File: config.mk
export PLATFORM = asap7
export DESIGN_NAME = alu_arbiter
export DESIGN_NICKNAME = d
export VERILOG_FILES = /design/src/rtl/alu_arbiter_pkg.sv /design/src/rtl/alu.sv /design/src/rtl/alu_arbiter.sv
export SDC_FILE = /design/constraint.sdc
export NUM_CORES = 1
export LEC_CHECK = 0
export ABC_AREA = 1
export ABC_CLOCK_PERIOD_IN_PS = 410
export BUFFER_PORTS_ARGS = -buffer_cell BUFx3_ASAP7_75t_R
export CAP_MARGIN = 20
export CORE_MARGIN = 1
export CORE_UTILIZATION = 55
export CORNER = BC
export CTS_CLUSTER_SIZE = 25
export DETAILED_ROUTE_END_ITERATION = 10
export PLACE_DENSITY = 0.8
export REMOVE_ABC_BUFFERS = 1
export SETUP_SLACK_MARGIN = 30.0
export SLEW_MARGIN = 5
export SYNTH_ARGS = -nofsm -noshare
export SYNTH_HDL_FRONTEND = slang
export SYNTH_SLANG_ARGS = --single-unit
File: constraint.sdc
# times in ps, capacitances in fF
create_clock -name clk -period 410 [get_ports clk]
set_input_delay 61.5 -clock clk [delete_from_list [all_inputs] [get_ports clk]]
set_output_delay 61.5 -clock clk [all_outputs]
set_load 2 [all_outputs]
File: src/rtl/alu_arbiter_pkg.sv
`default_nettype none
// ============================================================================
// Module      : alu_arbiter_pkg
// Description : Shared definitions for the two-client ALU arbiter: datapath
//               width and the ALUop encodings understood by the alu.
// Revision    : 1.0 - initial release
// ----------------------------------------------------------------------------
// Contents    : DATA_WIDTH           default operand/result width
//               OP_AND .. OP_SLT     3-bit ALUop codes
// ============================================================================
package alu_arbiter_pkg;

    localparam int DATA_WIDTH = 32;

    localparam logic [2:0] OP_AND = 3'b000;
    localparam logic [2:0] OP_OR  = 3'b001;
    localparam logic [2:0] OP_ADD = 3'b010;
    localparam logic [2:0] OP_SUB = 3'b110;
    localparam logic [2:0] OP_SLT = 3'b111;

endpackage : alu_arbiter_pkg
`default_nettype wire

File: src/rtl/alu.sv
`default_nettype none
// ============================================================================
// Module      : alu
// Description : Combinational 32-bit ALU (AND, OR, ADD, SUB, SLT) producing
//               the result plus Overflow, CarryOut and Zero flags.
// Revision    : 1.0 - initial release
// ----------------------------------------------------------------------------
// Ports       : a_i, b_i        in  DATA_WIDTH  operands
//               alu_op_i        in  3           operation code
//               result_o        out DATA_WIDTH  operation result
//               overflow_o      out 1           signed overflow (ADD/SUB only)
//               carry_out_o     out 1           carry out (ADD/SUB only)
//               zero_o          out 1           result is all zeros
// ============================================================================
module alu #(
    parameter int DATA_WIDTH = alu_arbiter_pkg::DATA_WIDTH
) (
    input  logic [DATA_WIDTH-1:0] a_i,
    input  logic [DATA_WIDTH-1:0] b_i,
    input  logic [2:0]            alu_op_i,
    output logic [DATA_WIDTH-1:0] result_o,
    output logic                  overflow_o,
    output logic                  carry_out_o,
    output logic                  zero_o
);
    import alu_arbiter_pkg::*;

    localparam int MSB = DATA_WIDTH - 1;

    logic [DATA_WIDTH:0] sum_add;
    logic [DATA_WIDTH:0] sum_sub;
    logic                ovf_add;
    logic                ovf_sub;
    logic                slt_bit;

    // Subtraction is A + ~B + 1, so CarryOut = 1 means "no borrow".
    assign sum_add = {1'b0, a_i} + {1'b0, b_i};
    assign sum_sub = {1'b0, a_i} + {1'b0, ~b_i} + (DATA_WIDTH+1)'(1);

    assign ovf_add = (a_i[MSB] == b_i[MSB]) && (sum_add[MSB] != a_i[MSB]);
    assign ovf_sub = (a_i[MSB] != b_i[MSB]) && (sum_sub[MSB] != a_i[MSB]);

    // Signed less-than: sign of the difference, corrected for overflow.
    assign slt_bit = sum_sub[MSB] ^ ovf_sub;

    always_comb begin
        result_o    = '0;
        overflow_o  = 1'b0;
        carry_out_o = 1'b0;
        case (alu_op_i)
            OP_AND: result_o = a_i & b_i;
            OP_OR:  result_o = a_i | b_i;
            OP_ADD: begin
                result_o    = sum_add[MSB:0];
                carry_out_o = sum_add[DATA_WIDTH];
                overflow_o  = ovf_add;
            end
            OP_SUB: begin
                result_o    = sum_sub[MSB:0];
                carry_out_o = sum_sub[DATA_WIDTH];
                overflow_o  = ovf_sub;
            end
            // SLT reports only the comparison; arithmetic flags stay clear.
            OP_SLT: result_o = {{(DATA_WIDTH-1){1'b0}}, slt_bit};
            // Unsupported codes yield zero, which raises Zero below.
            default: result_o = '0;
        endcase
    end

    assign zero_o = (result_o == '0);

endmodule : alu
`default_nettype wire

File: src/rtl/alu_arbiter.sv
`default_nettype none
// ============================================================================
// Module      : alu_arbiter
// Description : Round-robin arbiter and sequencer sharing one alu between two
//               requesters. Each accepted request is registered, executed for
//               one cycle, and its result/flags returned on a valid/ready
//               response channel to the issuing requester.
// Revision    : 1.0 - initial release
// ----------------------------------------------------------------------------
// Ports       : clk                     in  1   rising-edge clock
//               rst                     in  1   async active-high reset
//               req_valid_i             in  2   per-requester request valid
//               req_ready_o             out 2   per-requester request accept
//               req_a0_i, req_b0_i      in  DW  requester 0 operands
//               req_a1_i, req_b1_i      in  DW  requester 1 operands
//               req_op0_i, req_op1_i    in  3   requester ALUop codes
//               resp_valid_o            out 2   response pending for owner
//               resp_ready_i            in  2   per-requester response accept
//               resp_result_o           out DW  shared response result
//               resp_flags_o            out 3   {Overflow, CarryOut, Zero}
// ============================================================================
module alu_arbiter #(
    parameter int DATA_WIDTH = alu_arbiter_pkg::DATA_WIDTH
) (
    input  logic                  clk,
    input  logic                  rst,
    input  logic [1:0]            req_valid_i,
    output logic [1:0]            req_ready_o,
    input  logic [DATA_WIDTH-1:0] req_a0_i,
    input  logic [DATA_WIDTH-1:0] req_b0_i,
    input  logic [DATA_WIDTH-1:0] req_a1_i,
    input  logic [DATA_WIDTH-1:0] req_b1_i,
    input  logic [2:0]            req_op0_i,
    input  logic [2:0]            req_op1_i,
    output logic [1:0]            resp_valid_o,
    input  logic [1:0]            resp_ready_i,
    output logic [DATA_WIDTH-1:0] resp_result_o,
    output logic [2:0]            resp_flags_o
);
    import alu_arbiter_pkg::*;

    typedef enum logic [1:0] {
        ST_IDLE = 2'd0,
        ST_EXEC = 2'd1,
        ST_RESP = 2'd2
    } state_t;

    state_t                state_q,  state_d;
    logic                  rr_q,     rr_d;
    logic                  owner_q,  owner_d;
    logic [DATA_WIDTH-1:0] a_q,      a_d;
    logic [DATA_WIDTH-1:0] b_q,      b_d;
    logic [2:0]            op_q,     op_d;
    logic [DATA_WIDTH-1:0] res_q,    res_d;
    logic [2:0]            flags_q,  flags_d;

    logic [1:0]            grant;
    logic                  grant_sel;

    logic [DATA_WIDTH-1:0] alu_result;
    logic                  alu_overflow;
    logic                  alu_carry_out;
    logic                  alu_zero;

    // ------------------------------------------------------------------
    // Shared ALU: driven only from the operand registers.
    // ------------------------------------------------------------------
    alu #(
        .DATA_WIDTH (DATA_WIDTH)
    ) u_alu (
        .a_i         (a_q),
        .b_i         (b_q),
        .alu_op_i    (op_q),
        .result_o    (alu_result),
        .overflow_o  (alu_overflow),
        .carry_out_o (alu_carry_out),
        .zero_o      (alu_zero)
    );

    // ------------------------------------------------------------------
    // Round-robin grant: a lone requester always wins; on contention the
    // requester named by rr_q wins.
    // ------------------------------------------------------------------
    always_comb begin
        grant = 2'b00;
        case (req_valid_i)
            2'b01:   grant = 2'b01;
            2'b10:   grant = 2'b10;
            2'b11:   grant = rr_q ? 2'b10 : 2'b01;
            default: grant = 2'b00;
        endcase
    end

    // grant is one-hot when non-zero, so bit 1 names the winner.
    assign grant_sel = grant[1];

    // ------------------------------------------------------------------
    // State register
    // ------------------------------------------------------------------
    always_ff @(posedge clk or posedge rst) begin
        if (rst) begin
            state_q <= ST_IDLE;
            rr_q    <= 1'b0;
            owner_q <= 1'b0;
            a_q     <= '0;
            b_q     <= '0;
            op_q    <= 3'b000;
            res_q   <= '0;
            flags_q <= 3'b000;
        end else begin
            state_q <= state_d;
            rr_q    <= rr_d;
            owner_q <= owner_d;
            a_q     <= a_d;
            b_q     <= b_d;
            op_q    <= op_d;
            res_q   <= res_d;
            flags_q <= flags_d;
        end
    end

    // ------------------------------------------------------------------
    // Next-state and output logic
    // ------------------------------------------------------------------
    always_comb begin
        state_d      = state_q;
        rr_d         = rr_q;
        owner_d      = owner_q;
        a_d          = a_q;
        b_d          = b_q;
        op_d         = op_q;
        res_d        = res_q;
        flags_d      = flags_q;
        req_ready_o  = 2'b00;
        resp_valid_o = 2'b00;

        case (state_q)
            ST_IDLE: begin
                req_ready_o = grant;
                // A ready bit is only raised for a valid requester, so any
                // non-zero grant is a completed handshake.
                if (grant != 2'b00) begin
                    owner_d = grant_sel;
                    rr_d    = ~grant_sel;
                    a_d     = grant_sel ? req_a1_i  : req_a0_i;
                    b_d     = grant_sel ? req_b1_i  : req_b0_i;
                    op_d    = grant_sel ? req_op1_i : req_op0_i;
                    state_d = ST_EXEC;
                end
            end

            ST_EXEC: begin
                res_d   = alu_result;
                flags_d = {alu_overflow, alu_carry_out, alu_zero};
                state_d = ST_RESP;
            end

            ST_RESP: begin
                resp_valid_o[owner_q] = 1'b1;
                // Only the owner's ready bit can retire the response.
                if (resp_ready_i[owner_q]) begin
                    state_d = ST_IDLE;
                end
            end

            default: state_d = ST_IDLE;
        endcase
    end

    assign resp_result_o = res_q;
    assign resp_flags_o  = flags_q;

endmodule : alu_arbiter
`default_nettype wire

File: asap7_excerpts/config.mk
# Excerpt of asap7/config.mk
# A value set with ?= is a default, which the design's own settings replace.
export DONT_USE_CELLS          = *x1p*_ASAP7* *xp*_ASAP7*
export DONT_USE_CELLS          += SDF* ICG*
export PLACE_DENSITY ?= 0.60
export MIN_ROUTING_LAYER       ?= M2
export MIN_CLK_ROUTING_LAYER   ?= M4
export MAX_ROUTING_LAYER       ?= M7
File: asap7_excerpts/tech.lef
# Excerpt of asap7/lef/asap7_tech_1x_201209.lef
LAYER M1
  TYPE ROUTING ;
  DIRECTION VERTICAL ;
  PITCH 0.036 ;
  WIDTH 0.018 ;
END M1
LAYER M2
  TYPE ROUTING ;
  DIRECTION HORIZONTAL ;
  WIDTH 0.018 ;
  PITCH 0.045 0.036 ;
END M2
LAYER M3
  TYPE ROUTING ;
  DIRECTION VERTICAL ;
  PITCH 0.036 ;
  WIDTH 0.018 ;
END M3
LAYER M4
  TYPE ROUTING ;
  DIRECTION HORIZONTAL ;
  PITCH 0.048 ;
  WIDTH 0.024 ;
END M4
LAYER M5
  TYPE ROUTING ;
  DIRECTION VERTICAL ;
  PITCH 0.048 ;
  WIDTH 0.024 ;
END M5
LAYER M6
  TYPE ROUTING ;
  DIRECTION HORIZONTAL ;
  PITCH 0.064 ;
  WIDTH 0.032 ;
END M6
LAYER M7
  TYPE ROUTING ;
  DIRECTION VERTICAL ;
  PITCH 0.064 ;
  WIDTH 0.032 ;
  TYPE ROUTING ;
  DIRECTION VERTICAL ;
END M7
# Excerpt of asap7/lef/asap7sc7p5t_28_R_1x_220121a.lef
SITE asap7sc7p5t
  CLASS CORE ;
  SIZE 0.054 BY 0.270 ;
END asap7sc7p5t
File: asap7_excerpts/setRC.tcl
# Excerpt of asap7/setRC.tcl
# Resistance in kohm and capacitance in fF, per um of wire. Final timing uses extracted values instead.
set_layer_rc -layer M2 -resistance 4.62311E-02 -capacitance 1.84542E-01
set_layer_rc -layer M3 -resistance 3.63251E-02 -capacitance 1.53955E-01
set_layer_rc -layer M4 -resistance 2.03083E-02 -capacitance 1.89434E-01
set_layer_rc -layer M5 -resistance 1.93005E-02 -capacitance 1.71593E-01
set_layer_rc -layer M6 -resistance 1.18619E-02 -capacitance 1.76146E-01
set_layer_rc -layer M7 -resistance 1.25311E-02 -capacitance 1.47030E-01
set_wire_rc -signal -resistance 3.23151E-02 -capacitance 1.73323E-01
set_wire_rc -clock -resistance 5.13971E-02 -capacitance 1.44549E-01
File: asap7_excerpts/cells.lib
/* An excerpt, not the whole library; the values are those that the flow read. Cells: for some kinds
   of gate, the type with the most instances after synthesis of run 1. Some cells of the worst setup
   path after synthesis of run 1 are included. Delay tables are given for some arcs of that path,
   cut to the rows and columns near its slews and loads. Of an arc's conditions, only those that set
   its delay on the path are kept. Further tables are examples, with their first few index points
   only. All files have the units and conditions of the first. Everything else is left out. */
/* asap7/lib/NLDM/asap7sc7p5t_AO_RVT_FF_nldm_211120.lib.gz */
library (asap7sc7p5t_AO_RVT_FF_nldm_211120) {
  delay_model : table_lookup;
  capacitive_load_unit (1,ff);
  leakage_power_unit : "1pW";
  time_unit : "1ps";
  voltage_unit : "1V";
  nom_temperature : 0;
  nom_voltage : 0.77;
  operating_conditions (PVT_0P77V_0C) {
    process : 1;
    temperature : 0;
    voltage : 0.77;
  }
  lu_table_template (delay_template_7x7_x1) {
    variable_1 : input_net_transition;
    variable_2 : total_output_net_capacitance;
  }
  cell (AO21x1_ASAP7_75t_R) {
    area : 0.08748;
    leakage_power () {
      value : 82.0151;
    }
    pin (Y) {
      direction : output;
      function : "(A1 * A2) + (B)";
      max_capacitance : 46.08;
    }
    pin (A1) {
      direction : input;
      capacitance : 0.620008;
    }
    pin (A2) {
      direction : input;
      capacitance : 0.634173;
    }
    pin (B) {
      direction : input;
      capacitance : 0.634463;
    }
  }
  cell (AOI21x1_ASAP7_75t_R) {
    area : 0.11664;
    pin (Y) {
      direction : output;
      function : "(!A1 * !B) + (!A2 * !B)";
      max_capacitance : 23.04;
      timing () {
        related_pin : "A2";
        timing_sense : negative_unate;
        timing_type : combinational;
        cell_rise (delay_template_7x7_x1) {
          index_1 ("5, 10, 20, 40");
          index_2 ("1.44, 2.88, 5.76");
          values ( \
            "9.43794, 13.1391, 20.4504", \
            "10.6628, 14.3608, 21.6687", \
            "12.7651, 16.7629, 24.143", \
            "15.8286, 20.4805, 28.7235" \
          );
        }
      }
    }
    pin (A1) {
      direction : input;
      capacitance : 1.23979;
    }
    pin (A2) {
      direction : input;
      capacitance : 1.08977;
    }
    pin (B) {
      direction : input;
      capacitance : 1.24162;
    }
  }
}
/* asap7/lib/NLDM/asap7sc7p5t_INVBUF_RVT_FF_nldm_220122.lib.gz */
library (asap7sc7p5t_INVBUF_RVT_FF_nldm_211120) {
  lu_table_template (delay_template_7x7_x1) {
    variable_1 : input_net_transition;
    variable_2 : total_output_net_capacitance;
  }
  cell (BUFx2_ASAP7_75t_R) {
    area : 0.0729;
    pin (Y) {
      direction : output;
      function : "A";
      max_capacitance : 92.16;
      timing () {
        related_pin : "A";
        timing_sense : positive_unate;
        timing_type : combinational;
        cell_fall (delay_template_7x7_x1) {
          index_1 ("10, 20");
          index_2 ("5.76, 11.52");
          values ( \
            "21.0313, 27.9712", \
            "24.1683, 31.066" \
          );
        }
      }
    }
    pin (A) {
      direction : input;
      capacitance : 0.577042;
    }
  }
  cell (INVx1_ASAP7_75t_R) {
    area : 0.04374;
    leakage_power () {
      value : 32.6162;
    }
    pin (Y) {
      direction : output;
      function : "!A";
      max_capacitance : 46.08;
      timing () {
        related_pin : "A";
        timing_sense : negative_unate;
        timing_type : combinational;
        cell_rise (delay_template_7x7_x1) {
          index_1 ("10, 20");
          index_2 ("5.76, 11.52");
          values ( \
            "20.1878, 35.2695", \
            "23.6779, 38.7117" \
          );
        }
      }
    }
    pin (A) {
      direction : input;
      capacitance : 0.683716;
    }
  }
}
/* asap7/lib/NLDM/asap7sc7p5t_OA_RVT_FF_nldm_211120.lib.gz */
library (asap7sc7p5t_OA_RVT_FF_nldm_211120) {
  lu_table_template (delay_template_7x7_x1) {
    variable_1 : input_net_transition;
    variable_2 : total_output_net_capacitance;
  }
  cell (OAI21x1_ASAP7_75t_R) {
    area : 0.11664;
    leakage_power () {
      value : 91.5746;
    }
    pin (Y) {
      direction : output;
      function : "(!A1 * !A2) + (!B)";
      max_capacitance : 46.08;
      timing () {
        related_pin : "A1";
        timing_sense : negative_unate;
        timing_type : combinational;
        cell_rise (delay_template_7x7_x1) {
          index_1 ("5, 10, 20");
          index_2 ("0.72, 1.44, 2.88, 5.76");
          values ( \
            "7.6241, 9.54004, 13.247, 20.5936", \
            "9.12952, 11.0154, 14.7337, 22.0504", \
            "11.6419, 13.9745, 17.9575, 25.3339" \
          );
        }
      }
    }
    pin (A1) {
      direction : input;
      capacitance : 1.23921;
    }
    pin (A2) {
      direction : input;
      capacitance : 1.07892;
    }
    pin (B) {
      direction : input;
      capacitance : 1.37889;
    }
  }
}
/* asap7/lib/NLDM/asap7sc7p5t_SIMPLE_RVT_FF_nldm_211120.lib.gz */
library (asap7sc7p5t_SIMPLE_RVT_FF_nldm_250407) {
  lu_table_template (delay_template_7x7) {
    variable_1 : input_net_transition;
    variable_2 : total_output_net_capacitance;
  }
  power_lut_template (power_template_7x7) {
    variable_1 : input_transition_time;
    variable_2 : total_output_net_capacitance;
  }
  cell (FAx1_ASAP7_75t_R) {
    area : 0.20412;
    pin (CON) {
      direction : output;
      function : "(!A * !B) + (!A * !CI) + (!B * !CI)";
      max_capacitance : 46.08;
      timing () {
        related_pin : "B";
        timing_sense : negative_unate;
        timing_type : combinational;
        when : "(A * !CI)";
        cell_fall (delay_template_7x7) {
          index_1 ("20, 40, 80");
          index_2 ("1.44, 2.88");
          values ( \
            "19.5495, 25.5166", \
            "24.6017, 31.4497", \
            "31.0732, 40.0173" \
          );
        }
      }
    }
    pin (SN) {
      direction : output;
      function : "(A * B * !CI) + (A * !B * CI) + (!A * B * CI) + (!A * !B * !CI)";
      max_capacitance : 46.08;
    }
    pin (A) {
      direction : input;
      capacitance : 2.04328;
    }
    pin (B) {
      direction : input;
      capacitance : 2.24198;
    }
    pin (CI) {
      direction : input;
      capacitance : 1.65129;
    }
  }
  cell (NAND2x1_ASAP7_75t_R) {
    area : 0.08748;
    cell_leakage_power : 73.0228;
    leakage_power () {
      value : 73.0228;
    }
    pin (Y) {
      direction : output;
      function : "(!A) + (!B)";
      max_capacitance : 46.08;
      timing () {
        related_pin : "A";
        timing_sense : negative_unate;
        timing_type : combinational;
        cell_fall (delay_template_7x7) {
          index_1 ("5, 10, 20, 40");
          index_2 ("0.72, 1.44");
          values ( \
            "5.66927, 7.16922", \
            "6.52672, 8.19198", \
            "7.63134, 9.55224", \
            "8.94421, 11.3913" \
          );
        }
      }
    }
    pin (A) {
      direction : input;
      capacitance : 1.07898;
    }
    pin (B) {
      direction : input;
      capacitance : 1.08055;
    }
  }
  cell (NOR2x1_ASAP7_75t_R) {
    area : 0.08748;
    cell_leakage_power : 45.8729;
    leakage_power () {
      value : 45.8729;
    }
    pin (Y) {
      direction : output;
      function : "(!A * !B)";
      max_capacitance : 46.08;
      timing () {
        related_pin : "B";
        timing_sense : negative_unate;
        timing_type : combinational;
        cell_rise (delay_template_7x7) {
          index_1 ("5, 10, 20, 40");
          index_2 ("0.72, 1.44, 2.88");
          values ( \
            "5.97304, 7.93538, 11.7201", \
            "7.35075, 9.4301, 13.2457", \
            "9.11875, 11.9025, 16.3684", \
            "11.4874, 15.1058, 20.9371" \
          );
        }
      }
      internal_power () {
        related_pin : "B";
        rise_power (power_template_7x7) {
          index_1 ("5, 10");
          index_2 ("0.72, 1.44");
          values ( \
            "0.582777, 0.596245", \
            "0.567803, 0.578972" \
          );
        }
      }
    }
    pin (A) {
      direction : input;
      capacitance : 1.08944;
    }
    pin (B) {
      direction : input;
      capacitance : 1.10419;
    }
  }
}
### Word level (Yosys, flattened, before mapping)

Cells that the tools add are included.

| word-level totals | value |
|---|---|
| bits in registers | 106 |
| output and inout bits | 39 |
| logic and storage cells | 59 |

| operators by class | value |
|---|---|
| add/sub/neg operators | 3 |
| order comparisons | 2 |
| equality and inequality tests | 15 |
| multiplexer cells | 17 |
| bitwise gates (word level) | 5 |
| reduce and logical (&&, ||, !) cells | 9 |

Operators by type and width:

| operator | count |
|---|---|
| one-hot mux 32 bit (5 select lines) | 1 |
| adder 32 x 32 -> 33 bit | 2 |
| 2-to-1 mux 32 bit | 2 |
| adder 33 x 1 -> 33 bit, second input constant | 1 |
| AND 32 bit | 1 |
| logical NOT 32 bit | 1 |
| NOT 32 bit | 1 |
| bitwise OR 32 bit | 1 |
| one-hot mux 2 bit (3 select lines) | 2 |
| 2-to-1 mux 2 bit | 5 |
| == test 2 bit, second input constant | 3 |
| == test 3 bit, second input constant | 2 |
| == test 2 x 1 -> 1 bit, second input constant | 2 |
| inequality test 2 bit, second input constant | 2 |
| one-hot mux 1 bit (2 select lines) | 2 |
| AND reduction 2 bit | 2 |
| == test 3 x 1 -> 1 bit, second input constant | 1 |
| == test 3 x 2 -> 1 bit, second input constant | 1 |
| logical AND 1 bit | 3 |
| logical NOT 3 bit | 1 |
| 2-to-1 mux 1 bit | 3 |
| 2-to-1 mux 3 bit | 1 |
| inequality test 1 bit | 3 |
| logical NOT 2 bit | 1 |
| other kinds (7) | 7 |

### Depth between registers and ports, before layout

Gate-level depths: netlist of run 1.

| logic depth | value |
|---|---|
| depth in word-level cells | 8 |
| gate-level depth with buffers | 18 |
| mapped depth without buffers | 18 |

### Modules after synthesis

From an unflattened synthesis of run 1, not the netlist that was laid out.

| unflattened totals | value |
|---|---|
| cells, all modules | 2005 |
| area, all modules | 214.778 µm² |

Modules (own cells, without submodules):

| module | times used | cells each | area an instance (µm²) | sequential area each (µm²) |
|---|---|---|---|---|
| alu | 1 | 1172 | 111.741 | 0.000 |
| alu_arbiter | 1 | 833 | 103.037 | 40.182 |

### Worst setup path after synthesis of run 1

OpenSTA, ideal clock, no wires.

| timing path | value |
|---|---|
| kind | register -> register |
| start point | reg b_q[1] |
| end point | reg flags_q[0] (netlist: resp_flags_o[0]) |
| setup time | 15.0 ps |
| arrival | 288.4 ps |
| required time | 395.0 ps |
| path slack | 106.6 ps |
| cell stages (with the launch flop) | 19 |
| period minus slack after synthesis | 303.4 ps |
| path through | DFFASRHQNx1 BUFx2 INVx1 FAx1 AOI21x1 NAND2x1 AOI21x1 INVx1 OAI21x1 INVx1 OAI21x1 AOI21x1 XOR2x2 OAI21x1 NOR2x1 NAND2x1 NOR2x1 NAND2x1 OAI21x1 |

| on the way | value |
|---|---|
| cells in the longest elaborated chain, start to end | 8 |

Ends and longest elaborated chain:

| item | RTL line | text |
|---|---|---|
| start: declaration | alu_arbiter.sv:52 | `logic [DATA_WIDTH-1:0] b_q, b_d;` |
| start signal: assignment | alu_arbiter.sv:106 | `b_q <= '0;` |
| start signal: assignment | alu_arbiter.sv:115 | `b_q <= b_d;` |
| NOT 32 bit | alu.sv:38 | `assign sum_sub = {1'b0, a_i} + {1'b0, ~b_i} + (DATA_WIDTH+1)'(1);` |
| adder 32 x 32 -> 33 bit | alu.sv:38 |  |
| adder 33 x 1 -> 33 bit | alu.sv:38 |  |
| inequality test 1 bit | alu.sv:41 | `assign ovf_sub = (a_i[MSB] != b_i[MSB]) && (sum_sub[MSB] != a_i[MSB]);` |
| logical AND 1 bit | alu.sv:41 |  |
| XOR 1 bit | alu.sv:44 | `assign slt_bit = sum_sub[MSB] ^ ovf_sub;` |
| one-hot mux 32 bit (5 select lines) (*) | alu.sv:50 | `case (alu_op_i)` |
| logical NOT 32 bit (*) | alu.sv:70 | `assign zero_o = (result_o == '0);` |
| end signal: assignment | alu_arbiter.sv:118 | `flags_q <= flags_d;` |
| end: declaration | alu_arbiter.sv:55 | `logic [2:0] flags_q, flags_d;` |

Mark *: on every way between the ends. The rest lies on a longest branch, timed or not.
A chain may end at the register's enable or synchronous reset.

### Worst setup path in the final report of run 1

Same ends and word-level chain as after synthesis.

### Cells and area after synthesis of run 1, for the excerpt's cell types

Instances and area:

| cell type | count | area (µm²) |
|---|---|---|
| NOR2x1 | 226 | 19.770 |
| INVx1 | 212 | 9.273 |
| OAI21x1 | 146 | 17.029 |
| NAND2x1 | 142 | 12.422 |
| AO21x1 | 134 | 11.722 |
| AOI21x1 | 128 | 14.930 |
| BUFx2 | 38 | 2.770 |
| FAx1 | 2 | 0.408 |
| other types (31) | 447 | 81.779 |
| total | 1475 | 170.105 |

### Cell delays on the worst setup path before layout of run 1

OpenSTA, ideal clock, no wires.

| launch | value |
|---|---|
| kind | register -> register |
| launch clock arrival | 0.0 ps |

Arc by arc:

| cell type | timing arc | edges | input transition (ps) | fanout | output load (fF) | arc delay (ps) |
|---|---|---|---|---|---|---|
| DFFASRHQNx1 | CLK->QN | rise->fall | 0.0 | 1 | 0.58 | 34.2 |
| BUFx2 | A->Y | fall->fall | 13.4 | 6 | 6.28 | 22.7 |
| INVx1 | A->Y | fall->rise | 18.6 | 4 | 6.33 | 24.7 |
| FAx1 | B->CON | rise->fall | 40.1 | 2 | 1.85 | 26.6 |
| AOI21x1 | B->Y | fall->rise | 32.9 | 1 | 1.08 | 15.0 |
| NAND2x1 | B->Y | rise->fall | 17.8 | 3 | 3.24 | 14.0 |
| AOI21x1 | A2->Y | fall->rise | 19.3 | 3 | 2.68 | 16.0 |
| INVx1 | A->Y | rise->fall | 22.2 | 1 | 1.08 | 9.1 |
| OAI21x1 | A2->Y | fall->rise | 10.8 | 3 | 2.85 | 14.5 |
| INVx1 | A->Y | rise->fall | 22.5 | 1 | 1.22 | 9.7 |
| OAI21x1 | A1->Y | fall->rise | 11.6 | 3 | 2.75 | 14.9 |
| AOI21x1 | A2->Y | rise->fall | 22.2 | 1 | 1.00 | 9.2 |
| XOR2x2 | A->Y | fall->rise | 11.4 | 1 | 1.08 | 24.7 |
| OAI21x1 | A2->Y | rise->fall | 8.1 | 1 | 1.10 | 7.5 |
| NOR2x1 | B->Y | fall->rise | 12.9 | 2 | 2.18 | 12.2 |
| NAND2x1 | A->Y | rise->fall | 17.2 | 1 | 1.10 | 8.3 |
| NOR2x1 | B->Y | fall->rise | 11.1 | 1 | 1.08 | 8.6 |
| NAND2x1 | A->Y | rise->fall | 11.1 | 1 | 1.22 | 7.8 |
| OAI21x1 | A1->Y | fall->rise | 9.7 | 1 | 0.62 | 8.8 |

| at the end point | value |
|---|---|
| arrival | 288.4 ps |
| required time | 395.0 ps |
| path slack | 106.6 ps |

==> impl_metrics.json, run 1 <==
{
  "cts_max_path_buffers": 2,
  "synth_seq_cells": 106,
  "root_buffer": "BUFx4",
  "drt_iter0_drc": 312,
  "drive_above_1_share_pct": 25.6,
  "grt_setup_unrepaired": "no",
  "grt.total_usage_pct": 13.0,
  "fin_worst_skew_ps": 5.45,
  "ys_types": 39,
  "postRouteAntennaNets": 0,
  "core_area_um2": 303,
  "setup_viol": 0,
  "seq_area_frac_synth_pct": 23.6,
  "synth_cells": 1475,
  "post_drt_wl_per_cell_um": 2.22,
  "die_area_um2": 384,
  "fmax_mhz": 2960,
  "cts_resized": 0,
  "arrival_ps": 380,
  "numCtsBuffers": 9,
  "netlist_area_um2": 170,
  "portBuffers": 178,
  "ys.warnings.count": 1,
  "place_congestion": 0.640,
  "rows": 64,
  "syn_area_per_cell_um2": 0.115,
  "worstMarginPinSlew_ps": 237,
  "nets": 1861,
  "via_per_inst": 7.38,
  "cap_viol_max_count": 0,
  "grt_max_degree": 58,
  "cts_tree": "built",
  "dr.pass1.iters": 4,
  "die_w_um": 19.6,
  "totalWireLength_um": 4110,
  "cp.required_ps": 453,
  "clock_sinks": 106,
  "initial_core_util_pct": 56.1,
  "criticalPathCategory": "reg -> reg",
  "min-delay-path-class": "in -> reg",
  "dp_cells": 1836,
  "grt_pass1_wl_um": 6350,
  "n_antenna_cell": 0,
  "hold_viol": 0,
  "cts_setup_buffers": 0,
  "io-pin-count": 179,
  "syn2layout_area_growth_pct": 12.8,
  "synth_flop_cell": "DFFASRHQNx1",
  "startpoint_type": "flip-flop",
  "drc_errors": 0,
  "h-tree-depth": 3,
  "drv_slew": 0,
  "insertion_delay_ps": 55,
  "grt_pass1_vias": 12500,
  "clkTransAtPathRegs_ps": 27,
  "async_reset_ff_share_pct": 100,
  "period_share_pct": 82.3,
  "place_hpwl_um": 3440,
  "path_max_fanout": 6,
  "endpoint_kind": "flip-flop",
  "relSlewSlack_pct": 25.8,
  "final_cells": 1852,
  "finalCriticalPeriod_ps": 337,
  "cts_hold_buffers": 0,
  "overflow": 0,
  "status": "finished, final reports clean",
  "via_count": 13700,
  "die_h_um": 19.6
}
[cell families after synthesis]
group,share of synthesized area [%]
buffers and inverters,9.25
and+or+nand+nor,26.3
AOI/OAI and AO/OA,34.2
adders and majority gates,0.549
DFF,23.6
xor gates and xnor gates,6.05
other,0.0257
[per-stage QoR]
step	setup slack [ps]	hold WS, ps	utilization (%)	instance area [um^2]	TNS [ps]
floorplan	-23.8	36.9	-	169	-690
global placement	82.8	38.5	62.5	190	0
detailed placement	78.0	38.9	62.5	190	0
CTS	73.2	15.4	63.3	192	0
global route	58.0	12.9	63.3	192	0
finish	72.7	16.1	63.3	192	0
[cells in the mapped netlist, types with 3 or more instances]
master / n / area share, %
AND2x2: 78 / 4.0
AND3x1: 6 / 0.31
AO21x1: 134 / 6.9
AO221x1: 39 / 3.3
AO32x1: 9 / 0.62
AOI21x1: 128 / 8.8
AOI22x1: 15 / 1.3
BUFx2: 38 / 1.6
BUFx3: 14 / 0.72
BUFx4f: 5 / 0.34
BUFx6f: 8 / 0.69
DFFASRHQNx1: 106 / 24
INVx1: 212 / 5.5
INVx2: 8 / 0.27
MAJx2: 4 / 0.31
NAND2x1: 142 / 7.3
NAND2x2: 7 / 0.60
NAND3x1: 6 / 0.57
NOR2x1: 226 / 12
NOR2x2: 10 / 0.86
NOR3x1: 3 / 0.28
OA21x2: 47 / 2.8
OA22x2: 3 / 0.26
OAI21x1: 146 / 10
OR2x2: 5 / 0.26
XNOR2x2: 29 / 2.7
XOR2x2: 33 / 3.1
[path summary, 6_finish.rpt]
check                                              start                             to  slack (ps)  cells past startpoint
min reg2reg                resp_result_o[21]$_DFFE_PP0P_  resp_result_o[21]$_DFFE_PP0P_          39                      1
max in group asynchronous                            rst         state_q[0]$_DFFE_PP0P_         289                      3
max reg2reg                           b_q[1]$_DFFE_PP0P_    resp_flags_o[0]$_DFFE_PP0P_          73                     17
max                                   b_q[1]$_DFFE_PP0P_    resp_flags_o[0]$_DFFE_PP0P_          73                     17
min in group asynchronous                            rst             b_q[8]$_DFFE_PP0P_          32                      2
min                                         req_b0_i[12]            b_q[12]$_DFFE_PP0P_          16                      2
[cells in the final DEF (no fill, tap or decap), types with 2 or more instances in the layout]
master	instances
XNOR2x2	29
AND2x2	78
AND3x1	6
XOR2x2	33
OAI21x1	146
AO221x1	39
OR2x2	5
OA21x2	47
DFFASRHQNx1	106
XOR2x1	2
INVx5	4
CKINVDCx6p67	2
NOR2x1	225
AO21x1	134
NAND3x1	6
AOI21x1	128
NOR3x1	3
AO32x1	9
INVx1	211
NAND2x2	7
NOR2x2	11
BUFx4	9
INVx2	9
NAND2x1	142
OA22x2	3
BUFx3	193
TIEHIx1	106
AOI22x1	15
FAx1	2
MAJx2	4
[registers in the layout, indices dropped and copies added, names as in the netlist]
name           cells
owner_q            1
b_q               32
a_q               32
op_q               3
resp_result_o     32
state_q            2
rr_q               1
resp_flags_o       3
[worst max-delay path, stage by stage, from the launching register on]
cell and delay [ps]:
DFFASRHQNx1 65, INVx1 35, FAx1 30, AOI21x1 16, NAND2x1 15, AOI21x1 17, INVx1 10, OAI21x1 16
INVx1 10, OAI21x1 16, AOI21x1 9, XOR2x2 25, OAI21x1 8, NOR2x1 15, NAND2x1 9, NOR2x1 9
NAND2x1 8, OAI21x1 9
[area by class of cell]
cell class                 count  area, um^2
fill                        1685         111
inverter                     221        9.83
tap                          128        3.73
clock inverter                 7        1.43
tie                          106        4.64
multi-input combinational   1081         114
clock buffer                   9       0.919
sequential                   106        40.2
timing repair buffer         194        17.0
[per-layer routing]
layer  share of wire [%]  vias up  track usage (%)  routed length, um
M1                     -     5176                -                  -
M2                    36     7361             31.7               1490
M3                    46     1007             25.1               1900
M4                    15      117             4.27                609
M5                   2.7        4             2.68                110
M6                 0.024        0                0                  1
M7                     0        -                0                  0
Power of run 1 is not shown: default switching activity piles up to over one toggle a cycle in this logic, so the estimate is an artifact.
==> run 2: changes to the inputs <==
--- a/config.mk
+++ b/config.mk
@@ -5,8 +5,8 @@
 export SDC_FILE = /design/constraint.sdc
 export NUM_CORES = 1
 export LEC_CHECK = 0
-export ABC_AREA = 1
-export ABC_CLOCK_PERIOD_IN_PS = 410
+export ABC_AREA = 0
+export ABC_CLOCK_PERIOD_IN_PS = 346
 export BUFFER_PORTS_ARGS = -buffer_cell BUFx3_ASAP7_75t_R
 export CAP_MARGIN = 20
 export CORE_MARGIN = 1
==> constraint.sdc (replaced) <==
# times in ps, capacitances in fF
create_clock -name clk -period 346 [get_ports clk]
set_input_delay 51.9 -clock clk [delete_from_list [all_inputs] [get_ports clk]]
set_output_delay 51.9 -clock clk [all_outputs]
set_load 2 [all_outputs]
==> impl_metrics.json, run 2 <==
{
  "status": "complete, but fails checks",
  "violations": "negative setup slack",
  "yosys-top-cells-area": "DFFASRHQNx1 (25%), MAJx2 (5.5%), NAND2x1 (5.4%)",
  "synth_seq_cells": 106,
  "holdPathEnd": "b_q[13]$_DFFE_PP0P_",
  "syn_area_per_cell_um2": 0.128,
  "syn2layout_area_growth_pct": 18.3,
  "fmax_mhz": 2810,
  "synth_flop_cell": "DFFASRHQNx1",
  "seq_area_frac_synth_pct": 25.1,
  "multiInputGateArea_um2": 104,
  "yosysTopAreaCellShare_pct": 25.1,
  "io-pin-count": 179,
  "synthTopCellsByCount": "INVx1 (151), DFFASRHQNx1 (106), NAND2x1 (99), BUFx2 (75), MAJx2 (67)",
  "rows": 62,
  "startpoint_type": "flip-flop",
  "criticalPathCategory": "reg -> reg",
  "setup_viol": 1,
  "root_buffer": "BUFx4",
  "initial_core_util_pct": 56.1,
  "cts_tree": "built",
  "drive_above_1_share_pct": 49.1,
  "clock_sinks": 106,
  "hold_viol": 0,
  "fin_ws_ps": -10.4,
  "seqCellArea_um2": 40.2,
  "nets": 1717,
  "dr.pass1.iters": 4,
  "reg2reg_from": "a_q[0]$_DFFE_PP0P_",
  "grt_pass1_vias": 12000,
  "relSlewSlack_pct": 46.5,
  "hold_start": "req_b0_i[13]",
  "worstMarginPinSlew_ps": 171,
  "die_h_um": 19.0,
  "cts_max_path_buffers": 2,
  "arrival_ps": 395,
  "place_hpwl_um": 3220,
  "netlist_area_um2": 160,
  "final_cell_mix": "BUFx3 (300), INVx1 (149), DFFASRHQNx1 (106), TIEHIx1 (106), NAND2x1 (99)",
  "post_drt_wl_per_cell_um": 2.31,
  "path_max_fanout": 4,
  "numCtsBuffers": 9,
  "n_fill_cell": 1465,
  "final_common_cell": "BUFx3",
  "fin_worst_skew_ps": 5.89,
  "die_area_um2": 363,
  "min-delay-path-class": "in -> reg",
  "h-tree-depth": 3,
  "reg2regPathDepth": 13,
  "die_w_um": 19.0,
  "totalWireLength_um": 3930,
  "yosys.area.top_type": "DFFASRHQNx1",
  "grt_pass1_wl_um": 6050,
  "cap_viol_max_count": 0,
  "grt_max_degree": 45,
  "finalCriticalPeriod_ps": 356,
  "reg2reg_slack_ps": -10,
  "fin_setup_tns_ps": -10.4,
  "ys.warnings.count": 1,
  "cp.required_ps": 385,
  "drt_iter0_drc": 455,
  "drc_errors": 0,
  "async_reset_ff_share_pct": 100,
  "ys_types": 55,
  "clkTransAtPathRegs_ps": 26,
  "postRouteAntennaNets": 0,
  "core_area_um2": 285,
  "via_per_inst": 7.87,
  "yosysMostFrequentCell": "INVx1",
  "crit-reg2reg-capture": "resp_flags_o[0]$_DFFE_PP0P_",
  "insertion_delay_ps": 55,
  "hold_depth": 2,
  "endpoint_kind": "flip-flop",
  "overflow": 0,
  "grt.total_usage_pct": 12.9,
  "place_congestion": 0.635,
  "via_count": 13400,
  "cts_hold_buffers": 0,
  "portBuffers": 178,
  "n_antenna_cell": 0,
  "synth_cells": 1249,
  "drv_slew": 0,
  "period_share_pct": 103,
  "grt_setup_unrepaired": "yes"
}
[run 2: repair_timing]
item                                    CTS  global route
pin swaps                                25            14
setup buffers                            17             8
endpoints found under the setup margin    6             7
resized for setup                         5             2
[run 2: how the worst max path moves through the flow]
stage,startpoint,end,slack (ps),depth (start not counted)
floorplan,op_q[0]$_DFFE_PP0P_,resp_flags_o[0]$_DFFE_PP0P_,-105,10
global placement,b_q[0]$_DFFE_PP0P_,resp_flags_o[0]$_DFFE_PP0P_,-15,13
detailed placement,b_q[0]$_DFFE_PP0P_,resp_flags_o[0]$_DFFE_PP0P_,-22,13
CTS,a_q[0]$_DFFE_PP0P_,resp_flags_o[0]$_DFFE_PP0P_,-11,13
global route,a_q[0]$_DFFE_PP0P_,resp_flags_o[0]$_DFFE_PP0P_,-15,13
finish,a_q[0]$_DFFE_PP0P_,resp_flags_o[0]$_DFFE_PP0P_,-10,13
[run 2: kinds of logic after synthesis]
| kind of cell | after synthesis | synth area share [%] |
|---|---|---|
| xor+xnor | 91 | 9.21 |
| flops | 106 | 25.1 |
| fa+ha+maj | 69 | 5.76 |
| buf+inv | 257 | 9.93 |
| other cells | 1 | 0.0274 |
| compound gates | 385 | 30.4 |
| simple gates | 340 | 19.6 |
[run 2: per-stage QoR]
stage | instances | area, um^2 | hold WS (ps) | util, % | setup WS, ps
2_1_floorplan | 1252 | 155 | 38.1 | - | -105
3_3_place_gp | 1663 | 185 | 39.6 | 64.8 | -14.7
3_5_place_dp | 1663 | 185 | 39.7 | 64.8 | -21.7
4_1_cts | 1696 | 188 | 9.46 | 66.1 | -11.0
5_1_grt | 1704 | 189 | 6.99 | 66.4 | -15.5
6_report | 1704 | 189 | 10.4 | 66.4 | -10.4
[run 2: worst max-delay path, cell delays in order, from the launching register on]
cell,delay [ps]
DFFASRHQNx1,49
NOR2x1,16
FAx1,23
MAJx2,26
MAJx2,22
OAI21x1,12
AO221x2,27
XNOR2x2,27
AOI221x1,14
AND5x1,31
AND5x2,24
AND4x1,21
AND5x1,28
AO32x2,21
[run 2: layout make-up]
type                    instances  share of cell area [%]
clock buffers                   9                   0.486
clock inverters                 7                   0.494
inverters                     155                    3.63
multi-input cells             885                    55.0
flip-flops and latches        106                    21.3
well taps                     124                    1.91
tie cells                     106                    2.45
repair buffers                312                    14.8
[run 2: layer usage]
layer	routed length (um)	vias up	GRT usage (%)
M1	-	4976	-
M2	1400	7115	31.5
M3	1830	1168	24.9
M4	576	141	3.66
M5	128	6	2.97
M6	2	4	0.0690
M7	2	-	0.0466
Power of run 2 is left out for the same reason.
==> run 3: changes to the inputs <==
--- a/config.mk
+++ b/config.mk
@@ -5,7 +5,7 @@
 export SDC_FILE = /design/constraint.sdc
 export NUM_CORES = 1
 export LEC_CHECK = 0
-export ABC_AREA = 0
+export ABC_AREA = 1
 export ABC_CLOCK_PERIOD_IN_PS = 346
 export BUFFER_PORTS_ARGS = -buffer_cell BUFx3_ASAP7_75t_R
 export CAP_MARGIN = 20
==> impl_metrics.json, run 3 (synthesized netlist as in run 1, its figures left out) <==
{
  "hold_start": "req_b0_i[14]",
  "reg2regPathDepth": 17,
  "fmax_mhz": 3260,
  "setup_viol": 0,
  "criticalPathCategory": "reg -> reg",
  "worstSetupStartpoint": "b_q[0]$_DFFE_PP0P_",
  "endpoint_kind": "flip-flop",
  "reg2reg_from": "b_q[0]$_DFFE_PP0P_",
  "grt_setup_unrepaired": "no",
  "post_drt_wl_per_cell_um": 2.19,
  "cp.required_ps": 391,
  "via_count": 13700,
  "syn2layout_area_growth_pct": 14.2,
  "finish.utilization_pct": 64.0,
  "totalWireLength_um": 4100,
  "numCtsBuffers": 9,
  "die_w_um": 19.6,
  "core_area_um2": 303,
  "root_buffer": "BUFx4",
  "cts_max_path_buffers": 2,
  "drive_above_1_share_pct": 26.8,
  "min-delay-path-class": "in -> reg",
  "finalCriticalPeriod_ps": 307,
  "h-tree-depth": 3,
  "fin_worst_skew_ps": 5.35,
  "drv_slew": 0,
  "overflow": 0,
  "hold_depth": 2,
  "cp_cell_sequence": "INVx1 -> NAND2x1 -> INVx2 -> FAx1 -> INVx1 -> NOR2x1 -> OAI21x1 -> OAI21x1 -> AOI21x1 -> OAI21x1 -> AND2x2 -> NOR2x1 -> NOR2x1 -> NAND3x2 -> NOR2x1 -> NAND2x1 -> OAI21x1",
  "n_antenna_cell": 0,
  "grt_max_degree": 69,
  "nets": 1885,
  "cts_hold_buffers": 0,
  "arrival_ps": 352,
  "portBuffers": 178,
  "cap_viol_max_count": 0,
  "drt_iter0_drc": 345,
  "die_h_um": 19.6,
  "status": "finished, final reports clean",
  "die_area_um2": 384,
  "worstMarginPinSlew_ps": 216,
  "place_hpwl_um": 3450,
  "startpoint_type": "flip-flop",
  "final_common_cell": "NOR2x1",
  "hold_viol": 0,
  "wl_m3_um": 1900,
  "max_stage_delay_ps": 55,
  "via_per_inst": 7.29,
  "design_area_um2": 194,
  "rows": 64,
  "drc_errors": 0,
  "placed_cell_area_um2": 191,
  "postRouteAntennaNets": 0,
  "relSlewSlack_pct": 32.6,
  "place_congestion": 0.687,
  "path_max_fanout": 4,
  "initial_core_util_pct": 56.1,
  "dr.pass1.iters": 4,
  "grt.total_usage_pct": 13.0,
  "critPathSlowestCell": "DFFASRHQNx1",
  "clock_sinks": 106,
  "grt_pass1_wl_um": 6330,
  "final_cell_mix": "NOR2x1 (224), BUFx3 (214), INVx1 (209), OAI21x1 (146), NAND2x1 (142)",
  "insertion_delay_ps": 55,
  "grt_pass1_vias": 12400,
  "period_share_pct": 88.7,
  "wl_m4_um": 601,
  "clkTransAtPathRegs_ps": 26,
  "cts_tree": "built",
  "wl_m2_um": 1480,
  "io-pin-count": 179
}
[run 3: changes by cell type in the layout (fill, tap and decap cells not counted), moves of 60 or more]
| cell | change |
|---|---|
| AOI21x1 | +81 |
| NOR2x1 | +187 |
| OAI21x1 | +123 |
| MAJx2 | -63 |
| BUFx3 | -86 |
| AO21x1 | +81 |
| INVx1 | +60 |
[run 3: final timing paths]
kind / to / slack (ps)
worst max-delay path: resp_flags_o[0]$_DFFE_PP0P_ / 39
worst min-delay path: b_q[14]$_DFFE_PP0P_ / 7
worst max register to register: resp_flags_o[0]$_DFFE_PP0P_ / 39
worst min register to register: resp_result_o[21]$_DFFE_PP0P_ / 39
max in group asynchronous: b_q[0]$_DFFE_PP0P_ / 233
min in group asynchronous: b_q[8]$_DFFE_PP0P_ / 18
[run 3: timing repair]
item | CTS | global route
gates resized for setup | 0 | 3
setup endpoints to repair | 1 | 4
pin swaps | 0 | 9
setup buffers | 2 | 11
[run 3: through the flow]
stage	std cells	worst slack (ps)	hold WS, ps	setup TNS [ps]
global route	1876	29.6	3.30	0
finish	1876	38.9	7.14	0
global placement	1847	37.3	38.4	0
floorplan	1514	-81.9	36.9	-2557
CTS	1865	30.1	5.85	0
detailed placement	1847	31.6	38.7	0
[run 3: worst max-delay path, delay by kind of cell, from the launching register on]
family	cells	cell delay [ps]
AOI/OAI and AO/OA	5	80
adders and majority gates	1	21
buffers and inverters	3	39
DFF	1	55
and+or+nand+nor	8	100
[run 3: cell type report]
cell class | count | area (um^2)
well taps | 128 | 3.73
flip-flops and latches | 106 | 40.2
tie cells | 106 | 4.64
multi-input cells | 1081 | 114
clock buffers | 9 | 0.919
inverters | 221 | 9.86
clock inverters | 7 | 1.34
fillers | 1701 | 109
repair buffers | 218 | 19.3
[run 3: per-layer routing]
layer	up-vias	GRT usage, %	part of all wire [%]
M7	-	0	0
M6	0	0	0
M5	2	2.87	2.9
M4	131	3.69	15
M3	1063	25.1	46
M2	7260	32.0	36
M1	5225	-	-
Power of run 3 is left out for the same reason.
